File: config.mk
export PLATFORM = ihp-sg13g2
export DESIGN_NAME = johnson_phase_monitor
export DESIGN_NICKNAME = d
export VERILOG_FILES = /design/src/rtl/johnson_phase_monitor.sv
export SDC_FILE = /design/constraint.sdc
export NUM_CORES = 1
export LEC_CHECK = 0
export ABC_CLOCK_PERIOD_IN_PS = 3800
export BUFFER_PORTS_ARGS = -buffer_cell sg13g2_buf_2
export CORE_MARGIN = 20
export CORE_UTILIZATION = 63
export DETAILED_ROUTE_END_ITERATION = 8
export GPL_TIMING_DRIVEN = 1
export PLACE_DENSITY = 0.9
export SKIP_CTS_REPAIR_TIMING = 1
export SLEW_MARGIN = 10
export SYNTH_ARGS = -nofsm -noshare
export SYNTH_HDL_FRONTEND = slang
export SYNTH_SLANG_ARGS = --single-unit
File: constraint.sdc
create_clock -name clk -period 3.8 [get_ports clk]
set_clock_uncertainty 0.2 [all_clocks]
set_input_delay 0.57 -clock clk [delete_from_list [all_inputs] [get_ports clk]]
set_output_delay 0.57 -clock clk [all_outputs]
set_load 0.05 [all_outputs]
File: src/rtl/johnson_phase_monitor.sv
// johnson_phase_monitor
// Decodes the Q bus of a WIDTH-stage Johnson counter into a registered
// one-hot phase and binary index, checks that the code advances one legal
// step at a time, counts full revolutions and latches a sticky error on
// illegal or skipped codes.
//
// Ports:
//   clk        rising-edge clock (same as the Johnson counter)
//   rst        synchronous active-high reset
//   en         sample qualifier; q_in is evaluated only when en=1
//   q_in       Johnson code from the counter
//   phase      one-hot decoded phase (registered)
//   phase_idx  binary phase index (registered)
//   valid      high while locked
//   wrap       one-cycle pulse on a locked step from the last index to 0
//   cycle_cnt  number of wraps since reset, modulo 2^CYC_W
//   err        sticky error flag
//   err_code   q_in value that first caused an error
//
// Optional feature: define JOHNSON_PHASE_MON_AUTORECOVER_EN to let FAULT
// return to ACQUIRE when code 0 is sampled (err/err_code remain sticky).

module johnson_phase_monitor #(
    parameter int WIDTH    = 4,
    parameter int CYC_W    = 8,
    parameter int LOCK_CNT = 2
) (
    input  logic                          clk,
    input  logic                          rst,
    input  logic                          en,
    input  logic [WIDTH-1:0]              q_in,
    output logic [2*WIDTH-1:0]            phase,
    output logic [$clog2(2*WIDTH)-1:0]    phase_idx,
    output logic                          valid,
    output logic                          wrap,
    output logic [CYC_W-1:0]              cycle_cnt,
    output logic                          err,
    output logic [WIDTH-1:0]              err_code
);

    localparam int unsigned NPH   = 2 * WIDTH;
    localparam int unsigned IDX_W = $clog2(NPH);
    localparam int unsigned CNT_W = $clog2(NPH + 1);

    typedef enum logic [1:0] {
        IDLE    = 2'd0,
        ACQUIRE = 2'd1,
        LOCKED  = 2'd2,
        FAULT   = 2'd3
    } state_t;

    state_t             state, state_n;
    logic [CNT_W-1:0]   step_cnt, step_cnt_n;
    logic [NPH-1:0]     phase_n;
    logic [IDX_W-1:0]   idx_n;
    logic               valid_n, wrap_n, err_n;
    logic [CYC_W-1:0]   cyc_n;
    logic [WIDTH-1:0]   err_code_n;

    // Legal code for index k: k<WIDTH -> low k bits set;
    // k>=WIDTH -> low (k-WIDTH) bits clear, rest set.
    function automatic logic [WIDTH-1:0] code_of(input int unsigned k);
        logic [WIDTH-1:0] ones;
        ones = '1;
        if (k < WIDTH) return ~(ones << k);
        else           return ones << (k - WIDTH);
    endfunction

    logic             code_legal;
    logic [IDX_W-1:0] code_idx;
    logic [IDX_W-1:0] succ_idx;
    logic             is_next, is_hold;

    always_comb begin
        code_legal = 1'b0;
        code_idx   = '0;
        for (int unsigned k = 0; k < NPH; k++) begin
            if (q_in == code_of(k)) begin
                code_legal = 1'b1;
                code_idx   = k[IDX_W-1:0];
            end
        end
    end

    // phase_idx always equals the previously accepted index outside FAULT,
    // so it doubles as prev_idx for the step checks.
    assign succ_idx = (phase_idx == IDX_W'(NPH - 1)) ? '0 : phase_idx + IDX_W'(1);
    assign is_next  = code_legal && (code_idx == succ_idx);
    assign is_hold  = code_legal && (code_idx == phase_idx);

    always_comb begin
        logic fault_entry;
        logic track;
        fault_entry = 1'b0;
        track       = 1'b0;
        state_n     = state;
        step_cnt_n  = step_cnt;
        phase_n     = phase;
        idx_n       = phase_idx;
        valid_n     = valid;
        wrap_n      = 1'b0;
        cyc_n       = cycle_cnt;
        err_n       = err;
        err_code_n  = err_code;

        if (en) begin
            case (state)
                IDLE: begin
                    if (code_legal) begin
                        state_n    = ACQUIRE;
                        step_cnt_n = '0;
                        track      = 1'b1;
                    end else begin
                        fault_entry = 1'b1;
                    end
                end
                ACQUIRE: begin
                    if (!code_legal) begin
                        fault_entry = 1'b1;
                    end else if (is_next) begin
                        track      = 1'b1;
                        step_cnt_n = step_cnt + CNT_W'(1);
                        if (step_cnt + CNT_W'(1) == CNT_W'(LOCK_CNT)) begin
                            state_n = LOCKED;
                            valid_n = 1'b1;
                        end
                    end else if (!is_hold) begin
                        track      = 1'b1;
                        step_cnt_n = '0;
                    end
                end
                LOCKED: begin
                    if (!code_legal) begin
                        fault_entry = 1'b1;
                    end else if (is_next) begin
                        track = 1'b1;
                        if (phase_idx == IDX_W'(NPH - 1)) begin
                            wrap_n = 1'b1;
                            cyc_n  = cycle_cnt + CYC_W'(1);
                        end
                    end else if (is_hold) begin
                        // no change
                    end else if (code_idx == '0) begin
                        // upstream counter restarted: reacquire without error
                        state_n    = ACQUIRE;
                        valid_n    = 1'b0;
                        step_cnt_n = '0;
                        track      = 1'b1;
                    end else begin
                        fault_entry = 1'b1;
                    end
                end
                FAULT: begin
`ifdef JOHNSON_PHASE_MON_AUTORECOVER_EN
                    if (code_legal && code_idx == '0) begin
                        state_n    = ACQUIRE;
                        step_cnt_n = '0;
                        track      = 1'b1;
                    end
`endif
                end
                default: state_n = IDLE;
            endcase
        end

        if (track) begin
            idx_n   = code_idx;
            phase_n = NPH'(1) << code_idx;
        end

        // phase_idx deliberately keeps its last value on fault entry
        if (fault_entry) begin
            state_n = FAULT;
            phase_n = '0;
            valid_n = 1'b0;
            err_n   = 1'b1;
            if (!err) err_code_n = q_in;
        end
    end

    always_ff @(posedge clk) begin
        if (rst) begin
            state     <= IDLE;
            step_cnt  <= '0;
            phase     <= '0;
            phase_idx <= '0;
            valid     <= 1'b0;
            wrap      <= 1'b0;
            cycle_cnt <= '0;
            err       <= 1'b0;
            err_code  <= '0;
        end else begin
            state     <= state_n;
            step_cnt  <= step_cnt_n;
            phase     <= phase_n;
            phase_idx <= idx_n;
            valid     <= valid_n;
            wrap      <= wrap_n;
            cycle_cnt <= cyc_n;
            err       <= err_n;
            err_code  <= err_code_n;
        end
    end

endmodule

# After elaboration in Yosys (flattened, before gate mapping)

Cells that the tools add are included.

Add/subtract/negate cells: 3
Eq/ne operators: 30
Shift-type cells: 1
Multiplexer cells: 62
Bitwise gates (word level): 5
Reductions and logical operators: 17

Operators by type and width:

| cell                  | number |
|---|---|
| $mux W1               | 32 |
| $mux W4               | 8 |
| $ne A3 B3 Y1 const B  | 9 |
| $mux W3               | 7 |
| $mux W2               | 10 |
| $reduce_and A9 Y1     | 2 |
| $eq A4 B4 Y1 const B  | 4 |
| $ne A2 B2 Y1 const B  | 8 |
| $pmux W4 S3           | 1 |
| $reduce_and A10 Y1    | 1 |
| $add A8 B1 Y8 const B | 1 |
| $eq A4 B2 Y1 const B  | 2 |
| $shl A1 B3 Y8 const A | 1 |
| $eq A3 B3 Y1          | 2 |
| $pmux W2 S3           | 1 |
| $not A1 Y1            | 5 |
| $reduce_and A5 Y1     | 1 |
| $reduce_or A5 Y1      | 1 |
| $add A4 B1 Y4 const B | 1 |
| $eq A4 B1 Y1 const B  | 1 |
| $eq A4 B3 Y1 const B  | 1 |
| $logic_not A4 Y1      | 1 |
| $pmux W1 S2           | 2 |
| $reduce_bool A2 Y1    | 2 |
| 12 further kinds      | 14 |

Bits in registers: 32
Word-level logic and storage cells: 127

# Logic depth before layout (Yosys ltp)

Word-level depth: 17
Mapped depth: 11

# Least setup slack after synthesis

OpenSTA, ideal clock, no wires.

Path kind: input to register
Start point: input port q_in[1]
End point: register phase_idx[0]
Library setup time: 0.122 ns
Arrival time: 1.783 ns
Data required time: 3.478 ns
Setup slack: 1.695 ns
Stages on the path: 9
Buffers on the path: 2
Cells stage by stage: buf_16 -> and2_2 -> o21ai_1 -> xnor2_1 -> nor3_2 -> or2_1 -> a221oi_1 -> buf_8 -> mux2_1

Cells in the longest elaborated chain, start to end: 15
Elaborated cells on any way between the ends: 38
Those cells by class: 9 x eq/ne; 25 x mux; 4 x reduce/logical

Ends and longest elaborated chain:

| what                                                    | RTL line | RTL |
|---|---|---|
| from (decl)                                             | 31       | `input logic [WIDTH-1:0] q_in,` |
| $eq A4 B1 Y1 / $logic_not A4 Y1 (equally long branches) | 78       | `if (q_in == code_of(k)) begin` |
| $mux W1                                                 | 78       |  |
| $mux W3 / $mux W1 (equally long branches) (6 in a row)  | 78       |  |
| $logic_not A3 Y1, or another cell as far along          | 143      | `end else if (code_idx == '0) begin` |
| $mux W1 / $logic_and A1 B1 Y1 (equally long branches)   | 143, 89  |  |
| $mux W1 (on tied branches)                              | 141, 127 |  |
| $mux W1 (on tied branches)                              | 135, 120 |  |
| $mux W1 (on tied branches)                              | 133, 118 |  |
| $pmux W1 S3                                             | 107      | `case (state)` |
| $mux W1                                                 | 106      | `if (en) begin` |
| to (signal assigned)                                    | 196      | `phase_idx <= idx_n;` |
| to (decl)                                               | 33       | `output logic [$clog2(2*WIDTH)-1:0] phase_idx,` |

Several ways; a longest one is shown, not always the timed one.
A chain may end at the register's enable or synchronous reset.

# Final worst setup path

Start point: input port q_in[0]
End point: register phase[1]

Cells in the longest elaborated chain, start to end: 16
Elaborated cells on any way between the ends: 47
Those cells by class: 9 x eq/ne; 1 x shift; 32 x mux; 5 x reduce/logical

Ends and longest elaborated chain:

| what                                                    | RTL line | RTL |
|---|---|---|
| $eq A4 B1 Y1 / $logic_not A4 Y1 (equally long branches) | 78       |  |
| $mux W1                                                 | 78       |  |
| $mux W3 / $mux W1 (equally long branches) (6 in a row)  | 78       |  |
| $logic_not A3 Y1, or another cell as far along          | 143      |  |
| $mux W1 / $logic_and A1 B1 Y1 (equally long branches)   | 143, 89  |  |
| $mux W1                                                 | 141      | `end else if (is_hold) begin` |
| $mux W1                                                 | 135      | `end else if (is_next) begin` |
| $mux W1                                                 | 133      | `if (!code_legal) begin` |
| $pmux W1 S2                                             | 107      |  |
| $mux W1                                                 | 106      |  |
| $reduce_or A2 Y1 (no source line)                       | -        |  |
| to (signal assigned)                                    | 195      | `phase <= phase_n;` |
| to (decl)                                               | 32       | `output logic [2*WIDTH-1:0] phase,` |

Several ways; a longest one is shown, not always the timed one.

==> flow_summary.toml <==
[run_status]
outcome = "complete, no violations"

[synthesis]
syn_inst = 262
avgSynthCellArea_um2 = 15.0
ys_types = 37
ys_top_cells_by_count = "32 x dfrbpq_1, 22 x nor2_1, 22 x nor3_1"
synthDominantCellAreaShare = 0.399
yosys_warnings = 1
synth.ff_latch_count = 32
yosysSeqAreaShare = 0.399
synthesis.area_um2 = 3930
netlist.top_cell.by_area = "dfrbpq_1"
synth_ff_type = "dfrbpq_1"
synth.most_common_cell = "dfrbpq_1"
synthTopCellsByArea = "dfrbpq_1 40%, mux2_1 8.3%, nor3_1 5.1%"

[die]
io_pins = 33
dieArea_um2 = 14100
core_um2 = 5950
initial_core_util = 0.660
chipHeight_um = 119
fp.dieW_um = 119
row_count = 20
taps = 0

[setup_path]
crit_slowest_cell = "a221oi_1"
crit_chain = "buf_2 -> buf_1 -> nor2_1 -> o21ai_1 -> xnor2_1 -> nor3_2 -> or2_1 -> a221oi_1 -> buf_1 -> mux2_1"
critPathTopFamily = "compound AO/OA/AOI/OAI gates"
r2r_cells = 9
timing.critical_path.mode_cell = "buf_1"
crit_buf_inv = 3
cp.required_ns = 3.70
crit_path_end_kind = "flip-flop"
slowest_delay_ns = 0.34
cp-start-kind = "input port"
reg2reg_to = "phase[1]"
reg2reg_slack_ns = 1.69
cp.arrival_ns = 2.45
crit_fanout = 8
regToRegStartpoint = "phase_idx[0]"
crit_type = "in2reg"

[detailed_routing]
drcViolationCount = 0
top_layer = "Metal4"
vias = 1973
wl_per_cell_um = 22.3
dr_wl_metal3_um = 3050
wirelength_um = 7460
drtAntennaViolNets = 0
via_per_inst = 5.89
wl_metal4_um = 371
wl_metal2_um = 4040
drt-initial-drc-count = 135
first_pass_iters = 4

[layout]
fin_cells = 335
syn_to_final_growth_pct = 14.5
drive_above_1_share = 0.143
fillers = 296
fin_nets = 344
antennaDiodeCount = 0

[timing]
rsz0062_at_grt = "false"
max_freq_mhz = 393
slew_viol_final = 0
setup_violations = 0
min_period_over_period = 0.670
holdWs_ns = 0.119
finalSetupTns_ns = 0
drv_fanout = 0
worstMarginPinSlew_ns = 0.413
min_period_ns = 2.54
finalHoldViolCount = 0
slew_headroom = 0.835

[global_route]
grt_antenna_before_repair = 0
grt_pass1_vias = 1984
grt_overflow = 0
grt_max_degree = 9
grt_pass1_wl_um = 11900
grt_use_total = 0.0759

[clocking]
numCtsBuffers = 9
cts_tree = "done"
h-tree-depth = 3
cts_buffer_depth = 2
ctsRootBufferMaster = "buf_4"
insertion_delay_ns = 0.22
path_clk_slew_ns = 0.04
cts_sinks = 32

[place]
hpwlAfterDp_um = 5900
dp.cells = 326
io_buffer_count = 32
place.gp.congestion = 0.477

[pwr]
peakVddDrop_mv = 1.22
leakage_nw = 106
sw_frac_of_total = 0.195
power.density_nw_per_um2 = 162
pwr-share-comb = 0.124
pwr-share-seq = 0.645
intPower_mw = 0.585
clock_power_share = 0.230
power.net_switching_mw = 0.142

[worst_hold_path]
hp-class = "reg2reg"
hp-start = "valid"
whs_endpoint = "valid"
hold_depth = 2

[job]
cap_violations = 0
## layer usage
| metal | vias up | track usage |
|---|---|---|
| Metal1 | 1038 | - |
| Metal2 | 876 | 0.207 |
| Metal3 | 59 | 0.108 |
| Metal4 | 0 | 0.00239 |
| Metal5 | - | 0 |
## metrics by stage
stage | total power [mW] | area, µm² | utilization | worst slack, ns
floorplan | 0.547 | 4150 | - | 1.69
global placement | 0.561 | 4360 | 0.733 | 1.21
detailed placement | 0.563 | 4360 | 0.733 | 1.08
CTS | 0.727 | 4490 | 0.755 | 1.31
global route | 0.748 | 4490 | 0.755 | 1.14
finish | 0.728 | 4490 | 0.755 | 1.26
## worst reg2reg max path, stage delays in order, from the launching register on
cell	delay (ns)
dfrbpq_1	0.21
xnor2_1	0.13
or3_1	0.12
a21oi_1	0.12
o21ai_1	0.38
and4_1	0.28
buf_1	0.16
buf_1	0.20
nor3_1	0.08
mux2_1	0.12
## cell families after synthesis
kind of cell           Yosys count  synth area share
AND/OR/NAND/NOR                129             0.300
AO/OA/AOI/OAI                   38             0.102
buffers and inverters           34            0.0753
flip-flops                      32             0.399
multiplexers                    19            0.0883
XOR/XNOR                         9            0.0333
other                            1           0.00185
## cell usage in the layout (no fill, tap or decap), drive strengths merged, types with 4 or more instances in the layout
cell type,instances
buf,56
dfrbpq,32
tiehi,32
nor3,23
nor2,23
inv,20
nand2,19
mux2,19
nor2b,17
a21oi,14
nand3,13
o21ai,12
xnor2,7
nand4,6
and2,6
a21o,5
nand2b,5
a221oi,5
or3,4
nor4,4
## sequential cells by signal, summed over array words and instances, names as in the netlist
signal / count
cycle_cnt: 8
err_code: 4
state: 2
valid: 1
phase: 8
step_cnt: 4
wrap: 1
phase_idx: 3
err: 1
## how the worst max path moves through the flow
| stage | from | endpoint | slack [ns] | cells after the start |
|---|---|---|---|---|
| after floorplan | q_in[1] | phase_idx[0] | 1.69 | 9 |
| after global placement | q_in[2] | phase[6] | 1.21 | 10 |
| after detailed placement | q_in[0] | phase[3] | 1.08 | 10 |
| after CTS | q_in[0] | phase[1] | 1.31 | 10 |
| after global routing | q_in[2] | phase[6] | 1.14 | 11 |
| final | q_in[0] | phase[1] | 1.26 | 10 |
## cell type report
class | instances | area (µm²) | area share
tie cells | 32 | 232 | 0.0517
clock buffers | 9 | 131 | 0.0291
flip-flops and latches | 32 | 1570 | 0.349
repair buffers | 47 | 399 | 0.0888
multi-input cells | 195 | 2060 | 0.457
inverters | 20 | 109 | 0.0242
## power by group through the flow
stage	registers [mW]	logic [mW]	clock network, mW
after CTS	0.470	0.0892	0.168
after detailed placement	0.475	0.0885	0
after global routing	0.470	0.0982	0.180
final	0.470	0.0906	0.167
after floorplan	0.484	0.0625	0
after global placement	0.474	0.0864	0
No activity file was read; power rests on OpenSTA's default activity.
